`src/rtl/iterative_shift_unit_if.sv`:
```
// rtl/iterative_shift_unit_if.sv - request/result handshake bundle for iterative_shift_unit
//
// Purpose: groups the request side (valid_i/ready_o/data_i/shamt_i/op_i), the result side
//          (valid_o/ready_i/data_o) and the busy_o status flag of the shift unit.
// Modports:
//   master : requester/consumer side (drives request fields and ready_i)
//   slave  : shift unit side (drives ready_o, valid_o, data_o, busy_o)
interface iterative_shift_unit_if #(
    parameter int nb_bits_data  = 32,
    parameter int nb_bits_shamt = 5
);
    logic                     valid_i;
    logic                     ready_o;
    logic [nb_bits_data-1:0]  data_i;
    logic [nb_bits_shamt-1:0] shamt_i;
    logic [1:0]               op_i;
    logic                     valid_o;
    logic                     ready_i;
    logic [nb_bits_data-1:0]  data_o;
    logic                     busy_o;

    modport master (
        output valid_i, data_i, shamt_i, op_i, ready_i,
        input  ready_o, valid_o, data_o, busy_o
    );

    modport slave (
        input  valid_i, data_i, shamt_i, op_i, ready_i,
        output ready_o, valid_o, data_o, busy_o
    );
endinterface

```
`src/rtl/iterative_shift_unit.sv`:
```
// rtl/iterative_shift_unit.sv - multi-cycle SLL/SRL/SRA unit, one log-stage per clock
//
// Purpose: shifts a latched operand by applying fixed stages of 2**k (k = 0..nb_bits_shamt-1),
//          one stage per clock, each only when shamt bit k is set.
// Ports:
//   clk_i    : clock, rising edge
//   rst_n_i  : asynchronous reset, active-low
//   bus      : iterative_shift_unit_if.slave
//              valid_i/ready_o  request handshake (ready_o only in IDLE)
//              data_i/shamt_i/op_i  operand, shift amount, op (00 SLL, 01/10 SRL, 11 SRA)
//              valid_o/ready_i  result handshake (valid_o only in DONE)
//              data_o  result, busy_o  unit not idle
// Configuration:
//   SHIFT_EARLY_EXIT_EN : when defined, stop as soon as no higher shamt bit remains set
//                         (shamt=0 completes at the accept edge). Results are identical.
module iterative_shift_unit #(
    parameter int nb_bits_data  = 32,
    parameter int nb_bits_shamt = 5
) (
    input logic clk_i,
    input logic rst_n_i,
    iterative_shift_unit_if.slave bus
);
    typedef enum logic [1:0] {
        IDLE  = 2'd0,
        SHIFT = 2'd1,
        DONE  = 2'd2
    } state_t;

    state_t state_q, state_d;

    logic [nb_bits_data-1:0]  work_q;
    logic [nb_bits_data-1:0]  stage_out;
    logic [nb_bits_shamt-1:0] shamt_q;
    logic [nb_bits_shamt-1:0] k_q;
    logic [1:0]               op_q;
    logic                     accept;
    logic                     last_stage;

    assign accept = (state_q == IDLE) && bus.valid_i;

`ifdef SHIFT_EARLY_EXIT_EN
    // Finished once no shamt bit above the stage just applied is set.
    assign last_stage = (((shamt_q >> k_q) >> 1) == '0);
`else
    assign last_stage = (k_q == nb_bits_shamt'(nb_bits_shamt - 1));
`endif

    // One fixed-distance stage, selected by k; the loop unrolls into a small mux of
    // constant shifts rather than a full barrel shifter.
    always_comb begin
        stage_out = work_q;
        for (int i = 0; i < nb_bits_shamt; i++) begin
            if ((int'(k_q) == i) && shamt_q[i]) begin
                case (op_q)
                    2'b00:   stage_out = work_q << (1 << i);
                    2'b11:   stage_out = $unsigned($signed(work_q) >>> (1 << i));
                    default: stage_out = work_q >> (1 << i);
                endcase
            end
        end
    end

    always_ff @(posedge clk_i or negedge rst_n_i) begin
        if (!rst_n_i) begin
            state_q <= IDLE;
        end else begin
            state_q <= state_d;
        end
    end

    always_comb begin
        state_d = state_q;
        case (state_q)
            IDLE: begin
                if (bus.valid_i) begin
`ifdef SHIFT_EARLY_EXIT_EN
                    state_d = (bus.shamt_i == '0) ? DONE : SHIFT;
`else
                    state_d = SHIFT;
`endif
                end
            end
            SHIFT: begin
                if (last_stage) begin
                    state_d = DONE;
                end
            end
            DONE: begin
                if (bus.ready_i) begin
                    state_d = IDLE;
                end
            end
            default: state_d = IDLE;
        endcase
    end

    always_ff @(posedge clk_i or negedge rst_n_i) begin
        if (!rst_n_i) begin
            work_q  <= '0;
            shamt_q <= '0;
            op_q    <= '0;
            k_q     <= '0;
        end else if (accept) begin
            work_q  <= bus.data_i;
            shamt_q <= bus.shamt_i;
            op_q    <= bus.op_i;
            k_q     <= '0;
        end else if (state_q == SHIFT) begin
            work_q <= stage_out;
            k_q    <= k_q + 1'b1;
        end
    end

    assign bus.ready_o = (state_q == IDLE);
    assign bus.valid_o = (state_q == DONE);
    assign bus.busy_o  = (state_q != IDLE);
    assign bus.data_o  = work_q;
endmodule
```
`src/flat_wrapper.sv`:
```
// flat-port wrapper written by rule: the top's interface ports become plain ports
module iterative_shift_unit_flat 
#(
    parameter int nb_bits_data  = 32,
    parameter int nb_bits_shamt = 5
)
  (clk_i, rst_n_i, bus_valid_i, bus_data_i, bus_shamt_i, bus_op_i, bus_ready_i, bus_ready_o, bus_valid_o, bus_data_o, bus_busy_o);
  iterative_shift_unit_if #(.nb_bits_data(nb_bits_data), .nb_bits_shamt(nb_bits_shamt)) bus_i ();
  input logic clk_i;
  input logic rst_n_i;
  input wire logic [$bits(bus_i.valid_i)-1:0] bus_valid_i;
  input wire logic [$bits(bus_i.data_i)-1:0] bus_data_i;
  input wire logic [$bits(bus_i.shamt_i)-1:0] bus_shamt_i;
  input wire logic [$bits(bus_i.op_i)-1:0] bus_op_i;
  input wire logic [$bits(bus_i.ready_i)-1:0] bus_ready_i;
  output wire logic [$bits(bus_i.ready_o)-1:0] bus_ready_o;
  output wire logic [$bits(bus_i.valid_o)-1:0] bus_valid_o;
  output wire logic [$bits(bus_i.data_o)-1:0] bus_data_o;
  output wire logic [$bits(bus_i.busy_o)-1:0] bus_busy_o;
  assign bus_i.valid_i = bus_valid_i;
  assign bus_i.data_i = bus_data_i;
  assign bus_i.shamt_i = bus_shamt_i;
  assign bus_i.op_i = bus_op_i;
  assign bus_i.ready_i = bus_ready_i;
  assign bus_ready_o = bus_i.ready_o;
  assign bus_valid_o = bus_i.valid_o;
  assign bus_data_o = bus_i.data_o;
  assign bus_busy_o = bus_i.busy_o;
  iterative_shift_unit #(.nb_bits_data(nb_bits_data), .nb_bits_shamt(nb_bits_shamt)) u_core (.clk_i(clk_i), .rst_n_i(rst_n_i), .bus(bus_i));
endmodule
```
`config.mk`:
```
export PLATFORM = asap7
export DESIGN_NAME = iterative_shift_unit_flat
export DESIGN_NICKNAME = d
export VERILOG_FILES = /design/src/rtl/iterative_shift_unit_if.sv /design/src/rtl/iterative_shift_unit.sv /design/src/flat_wrapper.sv
export SDC_FILE = /design/constraint.sdc
export NUM_CORES = 1
export LEC_CHECK = 0
export BUFFER_PORTS_ARGS = -buffer_cell BUFx4_ASAP7_75t_R
export CAP_MARGIN = 20
export CORE_MARGIN = 0.5
export CORE_UTILIZATION = 50
export CORNER = WC
export CTS_CLUSTER_DIAMETER = 15
export DETAILED_ROUTE_END_ITERATION = 12
export PLACE_DENSITY = 0.73
export SLEW_MARGIN = 40
export SYNTH_ARGS = -nofsm -noshare
export SYNTH_HDL_FRONTEND = slang
export SYNTH_SLANG_ARGS = --single-unit
```
`constraint.sdc`:
```
# times in ps, capacitances in fF
create_clock -name clk_i -period 590 [get_ports clk_i]
set_input_delay 118 -clock clk_i [delete_from_list [all_inputs] [get_ports clk_i]]
set_output_delay 118 -clock clk_i [all_outputs]
set_load 2 [all_outputs]
```
# Word-level counts from Yosys, hierarchy flattened
# Cells that the tools add are included.
# W data, S select, Z words.
[op_classes]
n_reduce_logical = 15
eq_ne = 16
div_mod_pow = 0
bitwise = 0
order_cmp = 0
add_sub_neg = 1
muxes = 18
multipliers = 0
shifts = 0
[ops]
columns = ["op", "count"]
rows = [
  ["$pmux W32 S2", 5],
  ["$mux W32", 7],
  ["$eq A5 B3 Y1 const B", 3],
  ["$ne A3 B2 Y1 const B", 5],
  ["$mux W5", 2],
  ["$reduce_and A7 Y1", 1],
  ["$logic_and A1 B1 Y1", 6],
  ["$mux W2", 3],
  ["$pmux W2 S3", 1],
  ["$reduce_bool A6 Y1", 1],
  ["$add A5 B1 Y5 const B", 1],
  ["$eq A5 B2 Y1 const B", 1],
  ["$eq A5 B4 Y1 const B", 1],
  ["$logic_not A5 Y1", 1],
  ["$eq A2 B2 Y1 const B", 2],
  ["$logic_not A2 Y1", 2],
  ["$ne A2 B2 Y1 const B", 2],
  ["$reduce_bool A2 Y1", 2],
  ["$reduce_and A3 Y1", 1],
  ["$eq A2 B1 Y1 const B", 1],
  ["$ne A2 B1 Y1 const B", 1],
  ["$reduce_and A2 Y1", 1],
]
[word_totals]
word_cells = 56
n_memories = 0
latch_bits = 0
ff_bits = 46
rom_bits = 0
out_inout_bits = 35
ram_bits = 0

# Longest topological paths before layout
[logic_depth]
word_depth = 9
ltp_mapped = 10

# Least setup slack after synthesis
# Ideal clock, no wire load.
[synth_timing]
path_type = "flip-flop to flip-flop"
startpoint = "register u_core.k_q[2]"
endpoint = "register u_core.work_q[17] (netlist: u_core.bus.data_o[17])"
slack_ps = 78.0
n_path_buf = 1
period_less_slack_ps = 512.0
path_stages_with_launch = 8
arrival_ps = 471.0
t_required_ps = 548.9
setup_ps = 41.1
path_cell_list = "DFFASRHQNx1 INVx1 OR5x1 BUFx3 OR3x1 OA211x2 OR5x1 AOI22x1"
[synth_between]
elab_chain_len = 8
word_cells_on_any_way = 18
[synth_rtl]
columns = ["item", "line_no", "text"]
rows = [
  ["from (decl)", "iterative_shift_unit.sv:35", "logic [nb_bits_shamt-1:0] k_q;"],
  ["from (signal assigned)", "iterative_shift_unit.sv:111", "k_q <= k_q + 1'b1;"],
  ["$eq A5 B2 Y1", "iterative_shift_unit.sv:54", "if ((int'(k_q) == i) && shamt_q[i]) begin"],
  ["$logic_and A1 B1 Y1", "iterative_shift_unit.sv:54", ""],
  ["$mux W32 (4 in series)", "iterative_shift_unit.sv:54", ""],
  ["$mux W32", "iterative_shift_unit.sv:109", "end else if (state_q == SHIFT) begin"],
  ["$mux W32", "iterative_shift_unit.sv:104", "end else if (accept) begin"],
  ["to (signal assigned)", "iterative_shift_unit.sv:105", "work_q <= bus.data_i;"],
  ["to (signal assigned)", "iterative_shift_unit.sv:110", "work_q <= stage_out;"],
  ["to (decl)", "iterative_shift_unit.sv:32", "logic [nb_bits_data-1:0] work_q;"],
]
# Parallel ways exist; a longest one is shown, timed or not. The select of a mux whose other input is x is not followed.
# A chain may end at the register's enable or synchronous reset.

# Worst setup path in the final report
[layout_timing]
startpoint = "register u_core.k_q[4]"
endpoint = "register u_core.work_q[25] (netlist: u_core.bus.data_o[25])"
# Same word-level chain as after synthesis.

==> metrics <==
status=complete, no violations; vias=6498; Syn Inst Count=571; vias in the first global route=about 5900; Max stage delay on crit path=119 ps; CTS root buf=BUFx4; final core occ=59.91%; FF-to-FF setup slack=28 ps; Synth Cell Area=67.59 sq um; fillers=777; final worst-path cycle share=95.31%; Max Cap Violations=0; Die Height=around 13 um; RR Endpoint=u_core.bus.data_o[25]$_DFFE_PN0P_; Max H-tree Level=2; Peak VDD IR=3.630 mV; WL per Instance=2.586 um; total power per unit cell area=approximately 11000 nW/um^2; PortBufs=77; GRT Total Usage=14.85%; final setup vio count=0; post-synthesis sequential area ratio=25.80%; core area=131.0 sq um; hold slack final=approximately 55 ps; Post-Route Setup TNS=0 ps; placed instance count=roughly 750; largest net degree at the start of global routing=47; CTS Buffer Depth=2; grt total ovfl=0; hold_buf cts=0; Antenna Cells=0; die width=12.63 um; die area=between 150 and 200 sq um; Initial Util=between 50% and 60%; worst path arrival time=619 ps; Final ANT Viol Nets=0; most used cells in the layout excluding fill and tap cells=82 x BUFx4, 75 x AO21x1, 49 x OA211x2; synth unique cells=32; final HPWL from detailed placement=1372 um; Slew @ Worst Pin=between 150 and 200 ps; TritonCTS clock tree=done; drt first pass iters=4; CP Capture Type=register; via-per-instance ratio=8.595; total CTS buffers=5; wirelength, routed=1955 um; Layout area overhead=16.16%; CP cell instances=AND4x1, AO32x1, NOR2x2, OA211x2, OR5x1, AOI22x1; Final Non-Filler Cells=between 700 and 800; clock-pin slew on the worst setup and hold paths=44 ps; RePlAce Congestion=around 0.65; synthesis warning total=1; endpoints failing hold=0; Static Leak=894.5 nW; first-pass GRT wire length=~3000 um; CP required=approximately 650 ps; CP Class=reg -> reg; Top Ports=78; clk sink count=46; clock skew=6.005 ps; unrepaired setup endpoints after global routing=false; CP Buf/Inv Count=0; startpoint types=register; FP Rows=42; Worst slew margin=43.61%; fmax=1778 MHz; fraction of layout instances using a drive strength above 1=38.54%; Synth Register Bits=46; FF-to-FF path depth=6; Syn Area/Cell=0.1184 sq um; Skew-Pair Late Insertion Delay=89 ps; starting DRC count in detailed routing=271; hold crit path type=in -> async; PostCTS Resize Cnt=0; nets=714; DRC Markers=0; minimum clock period after layout=562.3 ps; Worst path slowest cell=DFFASRHQNx1; worst r2r src=u_core.k_q[4]$_DFFE_PN0P_; post-CTS setup buffers=0; leading cell type in the layout, fill and taps excluded=BUFx4; crit path max fanout=23; Crit path max-delay family=simple AND/OR/NAND/NOR gates; Final Slew Violations=0
-- cell usage after synthesis, drive strengths merged --
master	n	area, sq um
OR3	30	2.624
OA33	8	1.166
NOR2	8	0.7582
OR4	20	2.041
OA211	49	5.715
AO221	2	0.2916
OAI22	5	0.7290
AO22	5	0.6561
AOI22	22	3.208
OR2	4	0.3499
AND3	40	3.499
INV	46	2.012
AND4	4	0.4228
NOR3	1	0.1604
BUF	60	4.957
AOI211	2	0.3499
AO32	4	0.4666
AO21	75	6.561
OA22	2	0.2916
DFFASRHQN	46	17.44
AND2	30	2.624
NAND2	19	1.662
OA21	48	4.899
OAI21	9	1.050
OR5	8	0.9331
TIEHI	1	0.04374
AOI21	23	2.683
-- worst max path at each step --
stage	start	endpoint	slack (ps)	cells after the start
2_1_floorplan	u_core.k_q[2]$_DFFE_PN0P_	u_core.bus.data_o[17]$_DFFE_PN0P_	78	7
3_3_place_gp	u_core.k_q[1]$_DFFE_PN0P_	u_core.bus.data_o[17]$_DFFE_PN0P_	33	6
3_5_place_dp	u_core.k_q[1]$_DFFE_PN0P_	u_core.bus.data_o[25]$_DFFE_PN0P_	19	6
4_1_cts	u_core.k_q[1]$_DFFE_PN0P_	u_core.bus.data_o[25]$_DFFE_PN0P_	16	6
5_1_grt	u_core.k_q[4]$_DFFE_PN0P_	u_core.bus.data_o[30]$_DFFE_PN0P_	11	6
6_report	u_core.k_q[4]$_DFFE_PN0P_	u_core.bus.data_o[25]$_DFFE_PN0P_	28	6
-- cells by family (layout without fill, tap and decap cells) --
| logic type | count (synthesis) | after routing | share of synthesized area [%] |
|---|---|---|---|
| other | 1 | 46 | 0.06471 |
| flip-flops | 46 | 46 | 25.80 |
| AND/OR/NAND/NOR | 164 | 164 | 22.30 |
| AO/OA/AOI/OAI | 254 | 254 | 41.52 |
| buffers and inverters | 106 | 162 | 10.31 |
-- routing by layer --
| layer | wire [um] | up-vias | track usage (%) |
|---|---|---|---|
| M1 | - | 2277 | - |
| M2 | 635 | 3382 | 34.86 |
| M3 | 934 | 737 | 29.05 |
| M4 | 314 | 100 | 4.646 |
| M5 | 69 | 2 | 3.899 |
| M6 | 0 | 0 | 0 |
| M7 | 0 | - | 0 |
-- layout make-up --
type	count	area, sq um	share of cell area (%)
repair buffers	108	10.70	13.63
tie cells	46	2.012	2.563
clock buffers	5	0.5103	0.6500
well taps	84	2.449	3.120
inverters	46	2.012	2.563
flip-flops and latches	46	17.44	22.21
multi-input cells	418	43.14	54.95
clock inverters	3	0.2479	0.3157
-- flip-flops by register name (all words and copies together) (netlist names) --
signal and flops:
u_core.state_q 2, u_core.k_q 5, u_core.op_q 2, u_core.bus.data_o 32, u_core.shamt_q 5
-- metrics by stage --
stage	power [W]	worst slack, ps	cell area, sq um
after floorplan	0.0007319	77.95	69.56
after global placement	0.0008310	33.05	77.00
after detailed placement	0.0008411	18.77	77.61
after CTS	0.0008821	15.61	78.37
after global routing	0.0009231	10.76	78.51
final	0.0008934	27.67	78.51
-- where the power goes --
part | switching, W | internal [W] | total (W)
combinational | 0.000328 | 0.000332 | 0.000661
clock | 0.0000268 | 0.0000141 | 0.0000409
sequential | 0.0000653 | 0.000126 | 0.000191
total | 0.000420 | 0.000472 | 0.000893
(Power assumes the default switching activity.)
